**src/rtl/bht_update_scheduler_pkg.sv**
```systemverilog
// Shared types and helpers for the branch history table update path.
// Latency: n/a (types, constants and a pure function only).
// Backpressure: n/a.
package bp_pkg;

    // Scheduler control states: clear sweep, wait for work, read-modify-write.
    typedef enum logic [1:0] {
        SWEEP  = 2'd0,
        IDLE   = 2'd1,
        UPDATE = 2'd2
    } bht_state_t;

    localparam int BP_IDX_W = 6;
    localparam int BP_PC_W  = 8;

    // Two-bit saturating counter encodings.
    localparam logic [1:0] CTR_SNT = 2'b00;  // strongly not taken
    localparam logic [1:0] CTR_WNT = 2'b01;  // weakly not taken
    localparam logic [1:0] CTR_WT  = 2'b10;  // weakly taken
    localparam logic [1:0] CTR_ST  = 2'b11;  // strongly taken

    // Next counter value: step toward the resolved outcome, saturating at the ends.
    function automatic logic [1:0] ctr_next(input logic [1:0] ctr, input logic taken);
        logic [1:0] nxt;
        nxt = ctr;
        if (taken) begin
            if (ctr != CTR_ST) nxt = ctr + 2'd1;
        end else begin
            if (ctr != CTR_SNT) nxt = ctr - 2'd1;
        end
        return nxt;
    endfunction

endpackage

```
**src/rtl/bht_update_scheduler_if.sv**
```systemverilog
// Resolved-branch update handshake from decode into the BHT update scheduler.
// Latency: n/a (wiring only).
// Backpressure: valid/ready; an update transfers on a cycle where both are high.
interface bht_update_scheduler_if import bp_pkg::*; #(
    parameter int PC_W = BP_PC_W
);
    logic            upd_valid;
    logic            upd_ready;
    logic [PC_W-1:0] upd_pc;
    logic            upd_taken;

    // Producer side (decode).
    modport master (output upd_valid, output upd_pc, output upd_taken, input upd_ready);
    // Consumer side (scheduler).
    modport slave  (input upd_valid, input upd_pc, input upd_taken, output upd_ready);

endinterface

```
**src/rtl/bht_upd_fifo.sv**
```systemverilog
// Small circular FIFO holding pending BHT updates, with occupancy count.
// Latency: push visible at the head one cycle later; head is read combinationally.
// Backpressure: push ignored when full, pop ignored when empty; caller gates with full.
module bht_upd_fifo import bp_pkg::*; #(
    parameter int DEPTH = 4,
    parameter int W     = 7
) (
    input  logic                     clk,
    input  logic                     reset,
    input  logic                     push,
    input  logic [W-1:0]             din,
    input  logic                     pop,
    output logic [W-1:0]             dout,
    output logic                     full,
    output logic                     empty,
    output logic [$clog2(DEPTH):0]   count
);
    localparam int AW = $clog2(DEPTH);
    localparam int CW = AW + 1;

    logic [W-1:0]  mem [DEPTH];
    logic [AW-1:0] wr_ptr;
    logic [AW-1:0] rd_ptr;
    logic          do_push;
    logic          do_pop;

    assign do_push = push && !full;
    assign do_pop  = pop && !empty;
    assign full    = (count == CW'(DEPTH));
    assign empty   = (count == '0);
    assign dout    = mem[rd_ptr];

    // Pointers wrap naturally because DEPTH is a power of two.
    always_ff @(posedge clk or negedge reset) begin
        if (!reset) begin
            wr_ptr <= '0;
            rd_ptr <= '0;
            count  <= '0;
        end else begin
            if (do_push) wr_ptr <= wr_ptr + AW'(1);
            if (do_pop)  rd_ptr <= rd_ptr + AW'(1);
            case ({do_push, do_pop})
                2'b10:   count <= count + CW'(1);
                2'b01:   count <= count - CW'(1);
                default: count <= count;
            endcase
        end
    end

    // Payload storage needs no reset; occupancy alone defines validity.
    always_ff @(posedge clk) begin
        if (do_push) mem[wr_ptr] <= din;
    end

endmodule

```
**src/rtl/bht_update_scheduler.sv**
```systemverilog
// Clears the BHT after reset, then applies queued branch outcomes as 2-bit counter read-modify-writes.
// Latency: one update per 2 cycles (read cycle, then write cycle); first read the cycle after enqueue at the earliest.
// Backpressure: upd_ready low during the clear sweep or when the queue is full; reads yield to lookup_active. Optional BHT_UPD_STATS_EN adds upd_count.
module bht_update_scheduler import bp_pkg::*; #(
    parameter int DEPTH = 4,
    parameter int IDX_W = BP_IDX_W,
    parameter int PC_W  = BP_PC_W
) (
    input  logic                    clk,
    input  logic                    reset,
    bht_update_scheduler_if.slave   upd,
    input  logic                    lookup_active,
    output logic                    bht_re,
    output logic [IDX_W-1:0]        bht_raddr,
    input  logic [1:0]              bht_rdata,
    output logic                    bht_we,
    output logic [IDX_W-1:0]        bht_waddr,
    output logic [1:0]              bht_wdata,
    output logic                    busy,
    output logic [$clog2(DEPTH):0]  pending
`ifdef BHT_UPD_STATS_EN
    ,
    output logic [15:0]             upd_count
`endif
);
    typedef struct packed {
        logic             taken;
        logic [IDX_W-1:0] idx;
    } upd_entry_t;

    bht_state_t       state;
    bht_state_t       state_nxt;
    logic [IDX_W-1:0] sweep_idx;
    upd_entry_t       push_ent;
    upd_entry_t       head;
    logic             fifo_full;
    logic             fifo_empty;
    logic             fifo_push;
    logic             fifo_pop;

    // Only the low PC bits index the table; the rest is deliberately dropped.
    generate
        if (PC_W > IDX_W) begin : g_pc_hi
            logic unused_pc_hi;
            assign unused_pc_hi = ^upd.upd_pc[PC_W-1:IDX_W];
        end
    endgenerate

    assign push_ent.idx   = upd.upd_pc[IDX_W-1:0];
    assign push_ent.taken = upd.upd_taken;
    assign upd.upd_ready  = (state != SWEEP) && !fifo_full;
    assign fifo_push      = upd.upd_valid && upd.upd_ready;
    assign busy           = (state == SWEEP);

    bht_upd_fifo #(
        .DEPTH (DEPTH),
        .W     ($bits(upd_entry_t))
    ) u_fifo (
        .clk   (clk),
        .reset (reset),
        .push  (fifo_push),
        .din   (push_ent),
        .pop   (fifo_pop),
        .dout  (head),
        .full  (fifo_full),
        .empty (fifo_empty),
        .count (pending)
    );

    // State register.
    always_ff @(posedge clk or negedge reset) begin
        if (!reset) state <= SWEEP;
        else        state <= state_nxt;
    end

    // Sweep address advances once per clear write and restarts from 0 on every reset.
    always_ff @(posedge clk or negedge reset) begin
        if (!reset)              sweep_idx <= '0;
        else if (state == SWEEP) sweep_idx <= sweep_idx + IDX_W'(1);
    end

    // Next state and BHT port control.
    always_comb begin
        state_nxt = state;
        bht_re    = 1'b0;
        bht_raddr = head.idx;
        bht_we    = 1'b0;
        bht_waddr = sweep_idx;
        bht_wdata = CTR_SNT;
        fifo_pop  = 1'b0;
        case (state)
            SWEEP: begin
                // Held off while reset is asserted so the table sees no write until the first edge after release.
                bht_we    = reset;
                bht_waddr = sweep_idx;
                bht_wdata = CTR_SNT;
                if (sweep_idx == '1) state_nxt = IDLE;
            end
            IDLE: begin
                // Fetch owns the read port whenever it asks; updates simply wait.
                if (!fifo_empty && !lookup_active) begin
                    bht_re    = 1'b1;
                    bht_raddr = head.idx;
                    state_nxt = UPDATE;
                end
            end
            UPDATE: begin
                // Read data arrives now; head is unchanged since the read was issued.
                bht_we    = 1'b1;
                bht_waddr = head.idx;
                bht_wdata = ctr_next(bht_rdata, head.taken);
                fifo_pop  = 1'b1;
                state_nxt = IDLE;
            end
            default: state_nxt = SWEEP;
        endcase
    end

`ifdef BHT_UPD_STATS_EN
    // Count completed counter updates, sticking at the maximum.
    always_ff @(posedge clk or negedge reset) begin
        if (!reset) upd_count <= '0;
        else if (state == UPDATE && upd_count != 16'hFFFF) upd_count <= upd_count + 16'd1;
    end
`endif

endmodule

```
**src/flat_wrapper.sv**
```systemverilog
// flat-port wrapper written by rule: the top's interface ports become plain ports
module bht_update_scheduler_flat import bp_pkg::*;
#(
    parameter int DEPTH = 4,
    parameter int IDX_W = BP_IDX_W,
    parameter int PC_W  = BP_PC_W
)
  (clk, reset, lookup_active, bht_re, bht_raddr, bht_rdata, bht_we, bht_waddr, bht_wdata, busy, pending, upd_upd_valid, upd_upd_pc, upd_upd_taken, upd_upd_ready);
  bht_update_scheduler_if #(.PC_W(PC_W)) upd_i ();
  input  logic clk;
  input  logic reset;
  input  logic lookup_active;
  output logic bht_re;
  output logic [IDX_W-1:0] bht_raddr;
  input  logic [1:0] bht_rdata;
  output logic bht_we;
  output logic [IDX_W-1:0] bht_waddr;
  output logic [1:0] bht_wdata;
  output logic busy;
  output logic [$clog2(DEPTH):0] pending;
  input wire logic [$bits(upd_i.upd_valid)-1:0] upd_upd_valid;
  input wire logic [$bits(upd_i.upd_pc)-1:0] upd_upd_pc;
  input wire logic [$bits(upd_i.upd_taken)-1:0] upd_upd_taken;
  output wire logic [$bits(upd_i.upd_ready)-1:0] upd_upd_ready;
  assign upd_i.upd_valid = upd_upd_valid;
  assign upd_i.upd_pc = upd_upd_pc;
  assign upd_i.upd_taken = upd_upd_taken;
  assign upd_upd_ready = upd_i.upd_ready;
  bht_update_scheduler #(.DEPTH(DEPTH), .IDX_W(IDX_W), .PC_W(PC_W)) u_core (.clk(clk), .reset(reset), .upd(upd_i), .lookup_active(lookup_active), .bht_re(bht_re), .bht_raddr(bht_raddr), .bht_rdata(bht_rdata), .bht_we(bht_we), .bht_waddr(bht_waddr), .bht_wdata(bht_wdata), .busy(busy), .pending(pending));
endmodule
```
**config.mk**
```make
export PLATFORM = asap7
export DESIGN_NAME = bht_update_scheduler_flat
export DESIGN_NICKNAME = d
export VERILOG_FILES = /design/src/rtl/bht_update_scheduler_pkg.sv /design/src/rtl/bht_update_scheduler_if.sv /design/src/rtl/bht_upd_fifo.sv /design/src/rtl/bht_update_scheduler.sv /design/src/flat_wrapper.sv
export SDC_FILE = /design/constraint.sdc
export NUM_CORES = 1
export LEC_CHECK = 0
export BUFFER_PORTS_ARGS = -buffer_cell BUFx3_ASAP7_75t_R
export CAP_MARGIN = 20
export CORE_MARGIN = 1.5
export CORE_UTILIZATION = 40
export CORNER = TC
export DETAILED_ROUTE_END_ITERATION = 8
export GPL_ROUTABILITY_DRIVEN = 0
export PLACE_DENSITY = 0.75
export SLEW_MARGIN = 10
export SYNTH_ARGS = -nofsm -noshare
export SYNTH_HDL_FRONTEND = slang
export SYNTH_HIERARCHICAL = 1
export SYNTH_MINIMUM_KEEP_SIZE = 0
export SYNTH_SLANG_ARGS = --single-unit
```
**constraint.sdc**
```tcl
# times in ps, capacitances in fF
create_clock -name clk -period 322 [get_ports clk]
set_clock_uncertainty 15 [all_clocks]
set_input_delay 48.3 -clock clk [delete_from_list [all_inputs] [get_ports clk]]
set_output_delay 48.3 -clock clk [all_outputs]
set_load 1 [all_outputs]
```
==> impl_summary.log, run 1 <==
[metrics] number of remaining DRC errors: 0
[metrics] row cnt: 33
[metrics] final-report hold violation count: 0
[metrics] via density per instance: 6.101
[metrics] DRC marker count from the first detailed-route iteration: 29
[metrics] Antenna Violating Nets Remaining: 0
[metrics] count of boundary I/O pins: 36
[metrics] data arrival time of the worst path: 303 ps
[metrics] final critical-path share of the clock period: 113.6%
[metrics] overall power consumption: 0.2261 mW
[metrics] routed wire length: 623 um
[metrics] WHS: 7.821 ps
[metrics] Fmax: 2.734 GHz
[metrics] TritonCTS clock tree: done
[metrics] time the worst path needs with I/O delays and setup: 365.8 ps
[metrics] number of sinks driven by the clock tree: 43
[metrics] status: finished, violations left
[metrics] number of fill cells: 462
[metrics] DR WL/cell: 1.618 um
[metrics] largest fanout on the critical path: 15
[metrics] worst-case setup margin in the final layout: -43.80 ps
[metrics] cell-internal power: 0.1712 mW
[metrics] count of cells along the worst register-to-register path: 9
[metrics] routed wl M4: 60 um
[metrics] unrepaired setup endpoints after global routing: true
[metrics] starting density of the core: 41.22%
[metrics] worst slew margin relative to its limit: 74.43%
[metrics] post-synthesis adder-cell area fraction: 0.7877%
[metrics] area of the multi-input gates: 16.59 um^2
[metrics] Pwr Density: 5587 mW/mm^2
[metrics] worst path required time: 259 ps
[metrics] floorplan die width: 12.13 um
[metrics] share of layout cells above drive strength 1: 40.75%
[metrics] Net Sw Frac: 24.25%
[metrics] diode insertion count for antenna repair: 0
[metrics] Finish-stage setup viols: 11
[metrics] total routing resource utilization after global routing: 5.281%
[metrics] Worst path slowest cell: DFFASRHQNx1_ASAP7_75t_R
[metrics] register area share after synthesis: 41.58%
[metrics] Synth cell types: 33
[metrics] Avg Inst Size Synth: 0.1322 um^2
[metrics] master cell of the clock root buffer: BUFx2_ASAP7_75t_R
[metrics] share of the synthesized netlist area taken by xor and xnor gates: 4.989%
[metrics] Worst-Skew Late Latency: 54 ps
[metrics] maximum count of clock buffers along a single path: 2
[metrics] worst IR drop on VDD: 1.620 mV
[metrics] combinational family with the most area after synthesis: simple AND/OR/NAND/NOR gates
[metrics] slew of the pin with the lowest slew margin: 81.82 ps
[metrics] first drt pass iteration count: 2
[metrics] Nets: 333
[metrics] number of CTS-inserted buffers: 5
[metrics] final instance area: 40.47 um^2
[metrics] area delta synth->final: 21.49%
[metrics] maximum number of pins on one net before global-route repair: 16
[metrics] detailed-routing wirelength on M2: 239 um
[metrics] placed cell areas: 38.08 um^2
[metrics] Most used DFF post-synth: DFFHQNx1_ASAP7_75t_R
[metrics] routed length on M3: 304 um
[metrics] clock network fraction of design power: 34.1%
[metrics] HPWL Detailed: 446.7 um
[metrics] Die Ht: 12.13 um
[metrics] min-delay worst type: primary input to async pin
[metrics] simple-gate portion of the synthesized area: 22.89%
[metrics] Static Leak: 44.11 nW
[metrics] critical path's largest stage delay: 71 ps
[metrics] core box area: 80.83 um^2
[metrics] first-pass GRT wire length: 1.031 mm
[metrics] setup slack at placement: 1.138 ps
[metrics] Maximum Capacitance Violations: 0
[metrics] number of cells produced by synthesis: 252
[metrics] type of the worst setup path: register to output port
[metrics] overall via count from detail_route: 2349
[metrics] total count of max-transition violations in the final report: 0
[metrics] post-synthesis register bit count: 43
[metrics] H-tree levels: 2
[metrics] total net switching power: 0.05483 mW
[metrics] fraction of registers with async set/reset: 34.88%
[metrics] Port Buffer Count: 33
[metrics] final design utilization: 50.07%
[metrics] Flop pwr share: 61.1%
[metrics] die area: 147.0 um^2
[metrics] kind of start point of the critical path: register
[metrics] Post-Syn Area: 33.32 um^2
[metrics] total gr overflow: 0
[metrics] share of total power in combinational logic: 4.8%
[metrics] worst-path cell chain: BUFx10 > NAND2x1 > OA211x2 > AO21x2 > MAJx2 > AND3x1 > BUFx3
[metrics] yosys warns: 34
[metrics] combined flip-flop and latch cell area: 13.85 um^2
[metrics] sort of element at the end of the critical path: output port
[metrics] Compound-Gate Fraction of Synth Area: 20.88%
[metrics] clock transition at the registers of the reported paths: 37 ps
[metrics] failing checks: negative setup slack
[metrics] vias in the first global route: 2215
[metrics] highest layer used for signal routing: M5
[logic make-up (layout without fill, tap and decap cells)]
group / after synthesis / in the layout
simple gates: 83 / 83
compound gates: 68 / 68
buf+inv: 44 / 98
flops: 43 / 43
xor+xnor: 10 / 10
fa+ha+maj: 2 / 2
other cells: 2 / 15
[synth_stat cells, types with 3 or more instances]
library cell | count | area share [%]
AND2x2_ASAP7_75t_R | 7 | 1.8
OA211x2_ASAP7_75t_R | 9 | 3.2
XNOR2x1_ASAP7_75t_R | 4 | 2.1
NAND2x2_ASAP7_75t_R | 4 | 1.8
AO21x1_ASAP7_75t_R | 26 | 6.8
OAI21x1_ASAP7_75t_R | 3 | 1.1
XNOR2x2_ASAP7_75t_R | 5 | 2.4
AND3x1_ASAP7_75t_R | 20 | 5.3
NAND2x1_ASAP7_75t_R | 30 | 7.9
INVx2_ASAP7_75t_R | 3 | 0.53
OR3x1_ASAP7_75t_R | 5 | 1.3
DFFHQNx1_ASAP7_75t_R | 28 | 25
NOR2x1_ASAP7_75t_R | 11 | 2.9
BUFx2_ASAP7_75t_R | 4 | 0.88
OA21x2_ASAP7_75t_R | 25 | 7.7
BUFx6f_ASAP7_75t_R | 4 | 1.8
INVx1_ASAP7_75t_R | 29 | 3.8
DFFASRHQNx1_ASAP7_75t_R | 15 | 17
[placed cells by master (no fill, tap or decap), types with 2 or more instances in the layout]
| cell | Yosys | routed |
|---|---|---|
| OR3x1_ASAP7_75t_R | 5 | 5 |
| DFFASRHQNx1_ASAP7_75t_R | 15 | 15 |
| BUFx6f_ASAP7_75t_R | 4 | 2 |
| OR2x2_ASAP7_75t_R | 2 | 2 |
| BUFx3_ASAP7_75t_R | 1 | 42 |
| XNOR2x2_ASAP7_75t_R | 5 | 5 |
| OAI21x1_ASAP7_75t_R | 3 | 3 |
| TIEHIx1_ASAP7_75t_R | 2 | 15 |
| AND3x1_ASAP7_75t_R | 20 | 19 |
| AO21x2_ASAP7_75t_R | 2 | 3 |
| INVx2_ASAP7_75t_R | 3 | 3 |
| INVx1_ASAP7_75t_R | 29 | 30 |
| DFFHQNx1_ASAP7_75t_R | 28 | 28 |
| NAND2x2_ASAP7_75t_R | 4 | 4 |
| BUFx4f_ASAP7_75t_R | 1 | 3 |
| NOR2x1_ASAP7_75t_R | 11 | 11 |
| XNOR2x1_ASAP7_75t_R | 4 | 4 |
| NAND2x1_ASAP7_75t_R | 30 | 30 |
| OR5x1_ASAP7_75t_R | 2 | 2 |
| AND2x2_ASAP7_75t_R | 7 | 6 |
| OA21x2_ASAP7_75t_R | 25 | 25 |
| MAJx2_ASAP7_75t_R | 2 | 2 |
| OA211x2_ASAP7_75t_R | 9 | 9 |
| BUFx2_ASAP7_75t_R | 4 | 15 |
| AO21x1_ASAP7_75t_R | 26 | 25 |
[critical path: cells and delay by family, from the launching register on]
kind,cells,cell delay [ps]
adders and majority gates,1,30
DFF,1,71
buffers and inverters,2,51
and+or+nand+nor,2,27
AOI/OAI and AO/OA,2,66
[repair_timing]
action	4_1_cts	5_1_grt
hold buffers	10	0
setup buffers	4	2
pin swaps	1	1
endpoints found under the hold margin	35	0
gates cloned	2	0
gates resized for setup	8	0
setup endpoints to repair	19	15
[layout make-up]
class,count,share of cell area [%]
Multi-Input combinational cell,163,40.99
Sequential cell,43,34.22
Timing Repair Buffer,57,13.04
Tap cell,66,4.755
Inverter,33,3.782
Tie cell,15,1.621
Clock buffer,7,1.477
Clock inverter,1,0.1081
[registers in the layout (all words and copies together) (netlist names)]
register              flops
u_core/u_fifo/wr_ptr      2
u_core/u_fifo/mem        28
u_core/u_fifo/rd_ptr      2
u_core/u_fifo/count       3
u_core/state              2
u_core/sweep_idx          6
[power by group through the flow]
stage	Sequential, mW	Combinational [mW]	Clock [mW]
after detailed placement	0.144	0.00883	0
after global routing	0.138	0.0115	0.0825
after floorplan	0.144	0.00256	0
final	0.138	0.0108	0.0771
after global placement	0.144	0.00877	0
after CTS	0.138	0.0109	0.0774
[per-layer routing]
metal  track usage [%]  up-vias
M2               11.81     1270
M7                   0        -
M5               1.349        0
M3               10.63      122
M4               1.845       21
M6                   0        0
M1                   -      936
[path summary, 6_finish.rpt]
check	from	to	slack, ps
max	u_core/u_fifo/rd_ptr[0]	bht_wdata[1]	-44
min	reset	u_core/state[1]	8
max reg2reg	u_core/state[1]	u_core/u_fifo/mem[0][4]	16
min reg2reg	u_core/u_fifo/mem[1][1]	u_core/u_fifo/mem[1][1]	40
max in group asynchronous	reset	u_core/u_fifo/wr_ptr[0]	259
min in group clk	upd_upd_pc[5]	u_core/u_fifo/mem[3][5]	12
[per-stage QoR]
stage                     TNS (ps)  instances
after floorplan                  0        265
after global routing        -444.5        385
after global placement           0        360
after CTS                   -319.0        384
after detailed placement         0        360
final                       -332.1        385
No activity file was read; power rests on OpenSTA's default activity.
==> inputs of run 2 (changes only) <==
Settings changed: ABC_AREA set to 1.
==> impl_summary.log, run 2 <==
[metrics] kind of start point of the critical path: register
[metrics] share of the synthesized area in the top cell type: 24.44%
[metrics] DR WL/cell: 1.651 um
[metrics] data arrival time of the worst path: 281 ps
[metrics] worst hold path endpoint: u_core/u_fifo/mem[0][0]
[metrics] Static Leak: 30.86 nW
[metrics] simple-gate portion of the synthesized area: 15.93%
[metrics] routed length on M3: 308 um
[metrics] number of cells produced by synthesis: 249
[metrics] Die Ht: 12.14 um
[metrics] Avg Inst Size Synth: 0.1341 um^2
[metrics] maximum count of clock buffers along a single path: 2
[metrics] cell types with the highest counts after synthesis: AO21x1_ASAP7_75t_R, OAI21x1_ASAP7_75t_R, DFFHQNx1_ASAP7_75t_R
[metrics] core box area: 81.31 um^2
[metrics] min-delay worst type: primary input to register
[metrics] overall via count from detail_route: 2338
[metrics] most area-consuming cells after synthesis: DFFHQNx1_ASAP7_75t_R, DFFASRHQNx1_ASAP7_75t_R, AO21x1_ASAP7_75t_R, OAI21x1_ASAP7_75t_R, NAND2x1_ASAP7_75t_R
[metrics] unrepaired setup endpoints after global routing: true
[metrics] registers with the highest flip-flop counts: u_core/u_fifo/mem: 28 flops, u_core/sweep_idx: 6 flops, u_core/u_fifo/count: 3 flops
[metrics] sort of element at the end of the critical path: output port
[metrics] Worst-Skew Late Latency: 55 ps
[metrics] Compound-Gate Fraction of Synth Area: 31.78%
[metrics] routed wire length: 639 um
[metrics] post-synthesis adder-cell area fraction: 0%
[metrics] cell depth of the worst min-delay path: 3
[metrics] slew of the pin with the lowest slew margin: 93.37 ps
[metrics] fraction of registers with async set/reset: 34.88%
[metrics] first drt pass iteration count: 2
[metrics] type of the worst setup path: register to output port
[metrics] Nets: 335
[metrics] worst reg-to-reg setup slack: 15 ps
[metrics] yosys warns: 34
[metrics] row cnt: 33
[metrics] detailed-routing wirelength on M2: 257 um
[metrics] combined flip-flop and latch cell area: 13.85 um^2
[metrics] floorplan die width: 12.14 um
[metrics] worst slew margin relative to its limit: 70.82%
[metrics] commonest non-fill, non-tap cells in the layout: AO21x1_ASAP7_75t_R, BUFx3_ASAP7_75t_R, OAI21x1_ASAP7_75t_R
[metrics] WHS: 2.622 ps
[metrics] register area share after synthesis: 41.47%
[metrics] startpoint of the most critical register-to-register path: u_core/u_fifo/count[1]
[metrics] most frequently used cell type in the post-synthesis netlist: AO21x1_ASAP7_75t_R
[metrics] master cell of the clock root buffer: BUFx2_ASAP7_75t_R
[metrics] count of cells along the worst register-to-register path: 8
[metrics] Pwr Density: 25280 mW/mm^2
[metrics] via density per instance: 6.041
[metrics] area delta synth->final: 23.13%
[metrics] number of CTS-inserted buffers: 5
[metrics] final-report hold violation count: 0
[metrics] H-tree levels: 2
[metrics] Fmax: 2.903 GHz
[metrics] DRC marker count from the first detailed-route iteration: 40
[metrics] Hold Path Origin: upd_upd_pc[0]
[metrics] total gr overflow: 0
[metrics] maximum number of pins on one net before global-route repair: 17
[metrics] final design utilization: 50.58%
[metrics] HPWL Detailed: 468.3 um
[metrics] flip-flop count of the largest register after layout: 28
[metrics] area of the multi-input gates: 17.38 um^2
[metrics] most common library cell in the layout ignoring fill and taps: AO21x1_ASAP7_75t_R
[metrics] combinational family with the most area after synthesis: compound AO/OA/AOI/OAI gates
[metrics] dominant cell type by area after synthesis: DFFHQNx1_ASAP7_75t_R
[metrics] worst IR drop on VDD: 5.131 mV
[metrics] register name with the most flops: u_core/u_fifo/mem
[metrics] status: finished, violations left
[metrics] Synth cell types: 24
[metrics] die area: 147.3 um^2
[metrics] highest layer used for signal routing: M5
[metrics] clock transition at the registers of the reported paths: 40 ps
[metrics] time the worst path needs with I/O delays and setup: 344.5 ps
[metrics] Port Buffer Count: 33
[metrics] worst path required time: 259 ps
[metrics] number of sinks driven by the clock tree: 43
[metrics] Critical R2R Capture: u_core/u_fifo/mem[1][2]
[metrics] failing checks: negative setup slack
[metrics] starting density of the core: 41.08%
[metrics] Total Neg Setup Slack: -196.7 ps
[metrics] count of boundary I/O pins: 36
[metrics] total count of max-transition violations in the final report: 0
[metrics] Antenna Violating Nets Remaining: 0
[metrics] vias in the first global route: 2271
[metrics] diode insertion count for antenna repair: 0
[metrics] TritonCTS clock tree: done
[metrics] first-pass GRT wire length: 1.068 mm
[metrics] Finish-stage setup viols: 13
[metrics] post-synthesis register bit count: 43
[metrics] share of layout cells above drive strength 1: 29.60%
[metrics] largest fanout on the critical path: 6
[metrics] total routing resource utilization after global routing: 5.482%
[metrics] share of the synthesized netlist area taken by xor and xnor gates: 4.321%
[metrics] worst-case setup margin in the final layout: -22.52 ps
[metrics] Most used DFF post-synth: DFFHQNx1_ASAP7_75t_R
[metrics] number of remaining DRC errors: 0
[metrics] number of fill cells: 430
[metrics] Post-Syn Area: 33.40 um^2
[metrics] routed wl M4: 53 um
[metrics] final critical-path share of the clock period: 107.0%
[metrics] Maximum Capacitance Violations: 0
[run 2: cell families (layout without fill, tap and decap cells)]
logic type,count (synthesis),after routing
compound gates,107,107
buf+inv,33,92
flops,43,43
xor+xnor,9,9
simple gates,55,55
other cells,2,15
[run 2: through the flow]
step / setup WS (ps) / instance area, um^2 / power [mW] / std cells
floorplan: 15.06 / 33.97 / 0.8017 / 262
global placement: 17.42 / 38.81 / 0.9211 / 363
detailed placement: 15.50 / 38.81 / 0.9268 / 363
CTS: -25.31 / 40.43 / 1.026 / 380
global route: -36.51 / 41.13 / 1.085 / 387
finish: -22.52 / 41.13 / 1.040 / 387
[run 2: worst max-delay path, stage by stage (launching register included)]
cell and delay [ps]:
DFFASRHQNx1_ASAP7_75t_R 79, BUFx6f_ASAP7_75t_R 30, AO21x1_ASAP7_75t_R 21, AO21x1_ASAP7_75t_R 23, NAND2x1_ASAP7_75t_R 17, OAI21x1_ASAP7_75t_R 17, AOI21x1_ASAP7_75t_R 18, BUFx3_ASAP7_75t_R 20
[run 2: worst max-delay path by stage]
stage               cells after the start               startpoint                 endpoint
floorplan                               9          u_core/state[0]  u_core/u_fifo/mem[3][0]
global placement                        8   u_core/u_fifo/count[0]  u_core/u_fifo/mem[1][1]
detailed placement                      8   u_core/u_fifo/count[0]  u_core/u_fifo/mem[1][1]
CTS                                     7  u_core/u_fifo/rd_ptr[1]             bht_wdata[0]
global route                            7  u_core/u_fifo/rd_ptr[1]             bht_wdata[0]
finish                                  7  u_core/u_fifo/rd_ptr[1]             bht_wdata[0]
[run 2: layout make-up]
cell class              count  area share (%)
well taps                  66           4.679
tie cells                  15           1.595
flip-flops and latches     43           33.68
inverters                  23           2.659
repair buffers             61           13.61
multi-input cells         171           42.25
clock buffers               6           1.170
clock inverters             2          0.3545
[run 2: layer usage]
layer | track usage [%] | up-vias
M4 | 1.578 | 21
M5 | 1.872 | 0
M3 | 10.61 | 108
M6 | 0 | 0
M1 | - | 952
M7 | 0 | -
M2 | 12.68 | 1257
[run 2: what timing repair did]
action                     CTS  global route
resized for setup            6             3
setup endpoints to repair   11            26
setup buffers                6             4
hold endpoints to repair    16             5
hold buffers                 3             2
gates cloned                 0             1
pin swaps                    1             7
[run 2: power breakdown]
part           switching (mW)  internal (mW)  total [mW]
Combinational           0.291          0.315       0.606
Sequential             0.0600          0.296       0.356
Clock                  0.0534         0.0241      0.0775
Total                   0.405          0.635        1.04
==> inputs of run 3 (changes only) <==
Settings changed: GPL_TIMING_DRIVEN set to 0.
==> impl_summary.log, run 3 (synthesis results as in run 2) <==
[metrics] overall power consumption: 1.041 mW
[metrics] clock transition at the registers of the reported paths: 39 ps
[metrics] final instance area: 41.61 um^2
[metrics] total routing resource utilization after global routing: 5.761%
[metrics] number of fill cells: 442
[metrics] Antenna Violating Nets Remaining: 0
[metrics] Pwr Density: 25030 mW/mm^2
[metrics] HPWL Detailed: 487.5 um
[metrics] Fmax: 2.842 GHz
[metrics] total count of max-transition violations in the final report: 0
[metrics] H-tree levels: 2
[metrics] register name with the most flops: u_core/u_fifo/mem
[metrics] number of sinks driven by the clock tree: 43
[metrics] cell depth of the worst min-delay path: 3
[metrics] total gr overflow: 0
[metrics] largest fanout on the critical path: 10
[metrics] worst path required time: 259 ps
[metrics] count of cells along the worst register-to-register path: 9
[metrics] flip-flop count of the largest register after layout: 28
[metrics] floorplan die width: 12.14 um
[metrics] share of layout cells above drive strength 1: 30.63%
[metrics] starting density of the core: 41.08%
[metrics] TritonCTS clock tree: done
[metrics] core box area: 81.31 um^2
[metrics] diode insertion count for antenna repair: 0
[metrics] placed cell areas: 38.78 um^2
[metrics] number of remaining DRC errors: 0
[metrics] status: finished, violations left
[metrics] kind of start point of the critical path: register
[metrics] final critical-path share of the clock period: 109.3%
[metrics] maximum number of pins on one net before global-route repair: 16
[metrics] number of CTS-inserted buffers: 5
[metrics] min-delay worst type: primary input to register
[metrics] die area: 147.3 um^2
[metrics] first-pass GRT wire length: 1.100 mm
[metrics] Maximum Capacitance Violations: 0
[metrics] Nets: 335
[metrics] area delta synth->final: 24.57%
[metrics] final-report hold violation count: 0
[metrics] Die Ht: 12.14 um
[metrics] overall via count from detail_route: 2400
[metrics] vias in the first global route: 2286
[metrics] sort of element at the end of the critical path: output port
[metrics] most common library cell in the layout ignoring fill and taps: AO21x1_ASAP7_75t_R
[metrics] first drt pass iteration count: 3
[metrics] commonest non-fill, non-tap cells in the layout: AO21x1_ASAP7_75t_R, BUFx3_ASAP7_75t_R, OAI21x1_ASAP7_75t_R
[metrics] worst reg-to-reg setup slack: 12 ps
[metrics] Port Buffer Count: 33
[metrics] Finish-stage setup viols: 12
[metrics] slew of the pin with the lowest slew margin: 85.36 ps
[metrics] worst-case setup margin in the final layout: -29.89 ps
[metrics] worst slew margin relative to its limit: 73.32%
[metrics] row cnt: 33
[metrics] type of the worst setup path: register to output port
[metrics] count of boundary I/O pins: 36
[metrics] failing checks: negative setup slack
[metrics] routed wire length: 692 um
[metrics] maximum count of clock buffers along a single path: 2
[metrics] Worst-Skew Late Latency: 55 ps
[metrics] master cell of the clock root buffer: BUFx2_ASAP7_75t_R
[metrics] worst IR drop on VDD: 5.141 mV
[metrics] unrepaired setup endpoints after global routing: true
[metrics] time the worst path needs with I/O delays and setup: 351.9 ps
[metrics] Static Leak: 32.60 nW
[metrics] DRC marker count from the first detailed-route iteration: 70
[metrics] via density per instance: 6.218
[metrics] DR WL/cell: 1.793 um
[metrics] registers with the highest flip-flop counts: u_core/u_fifo/mem: 28 flops, u_core/sweep_idx: 6 flops, u_core/u_fifo/count: 3 flops
[metrics] data arrival time of the worst path: 289 ps
## run 3: cell count changes in the layout (fill, tap and decap cells not counted), sizes merged
| cell | delta |
|---|---|
| INV | -1 |
## run 3: report_power, final
group          internal, mW  switching [mW]  total, mW
clock                0.0229          0.0505     0.0734
sequential            0.297          0.0626      0.359
combinational         0.311           0.298      0.609
## run 3: what timing repair did
action	4_1_cts	5_1_grt
gates cloned	1	1
endpoints found under the hold margin	16	0
setup endpoints to repair	44	43
hold buffers	3	0
pin swaps	4	4
gates resized for setup	16	8
setup buffers	11	3
## run 3: path summary, 6_finish.rpt
path	endpoint	from
max	bht_waddr[1]	u_core/u_fifo/rd_ptr[1]
min	u_core/u_fifo/mem[0][5]	upd_upd_pc[5]
max reg2reg	u_core/u_fifo/mem[3][3]	u_core/u_fifo/count[0]
min reg2reg	u_core/u_fifo/mem[1][0]	u_core/u_fifo/mem[1][0]
max in group asynchronous	u_core/sweep_idx[3]	reset
min in group asynchronous	u_core/u_fifo/count[0]	reset
## run 3: critical path, cell delays in order (launching register included)
cell	delay, ps
DFFASRHQNx1_ASAP7_75t_R	79
INVx2_ASAP7_75t_R	19
BUFx4f_ASAP7_75t_R	28
AO21x1_ASAP7_75t_R	24
AO21x1_ASAP7_75t_R	24
NAND2x1_ASAP7_75t_R	18
AO21x1_ASAP7_75t_R	22
BUFx3_ASAP7_75t_R	17
## run 3: layout make-up
| class | count | area [um^2] | area share, % |
|---|---|---|---|
| Multi-Input combinational cell | 171 | 17.67 | 42.47 |
| Sequential cell | 43 | 13.85 | 33.29 |
| Timing Repair Buffer | 52 | 4.680 | 11.25 |
| Tap cell | 66 | 1.925 | 4.625 |
| Buffer | 9 | 1.181 | 2.838 |
| Inverter | 23 | 1.094 | 2.628 |
| Tie cell | 15 | 0.6561 | 1.577 |
| Clock buffer | 6 | 0.4811 | 1.156 |
| Clock inverter | 1 | 0.07290 | 0.1752 |
## run 3: per-stage QoR
step	utilization [%]	setup TNS (ps)	hold WS, ps	worst slack [ps]	instances
after global routing	51.17	-374.2	0.3280	-42.17	386
after detailed placement	47.70	-58.71	37.24	-5.515	361
final	51.17	-232.9	3.665	-29.89	386
after global placement	47.70	-43.89	36.56	-4.172	361
after floorplan	-	0	12.14	15.06	262
after CTS	50.56	-229.6	2.712	-29.95	383
## run 3: metal layers
layer	wire length, um	track usage (%)	up-vias
M5	25	1.900	0
M3	327	11.20	130
M7	0	0	-
M2	278	13.26	1295
M4	61	1.711	24
M6	0	0	0
M1	-	-	951
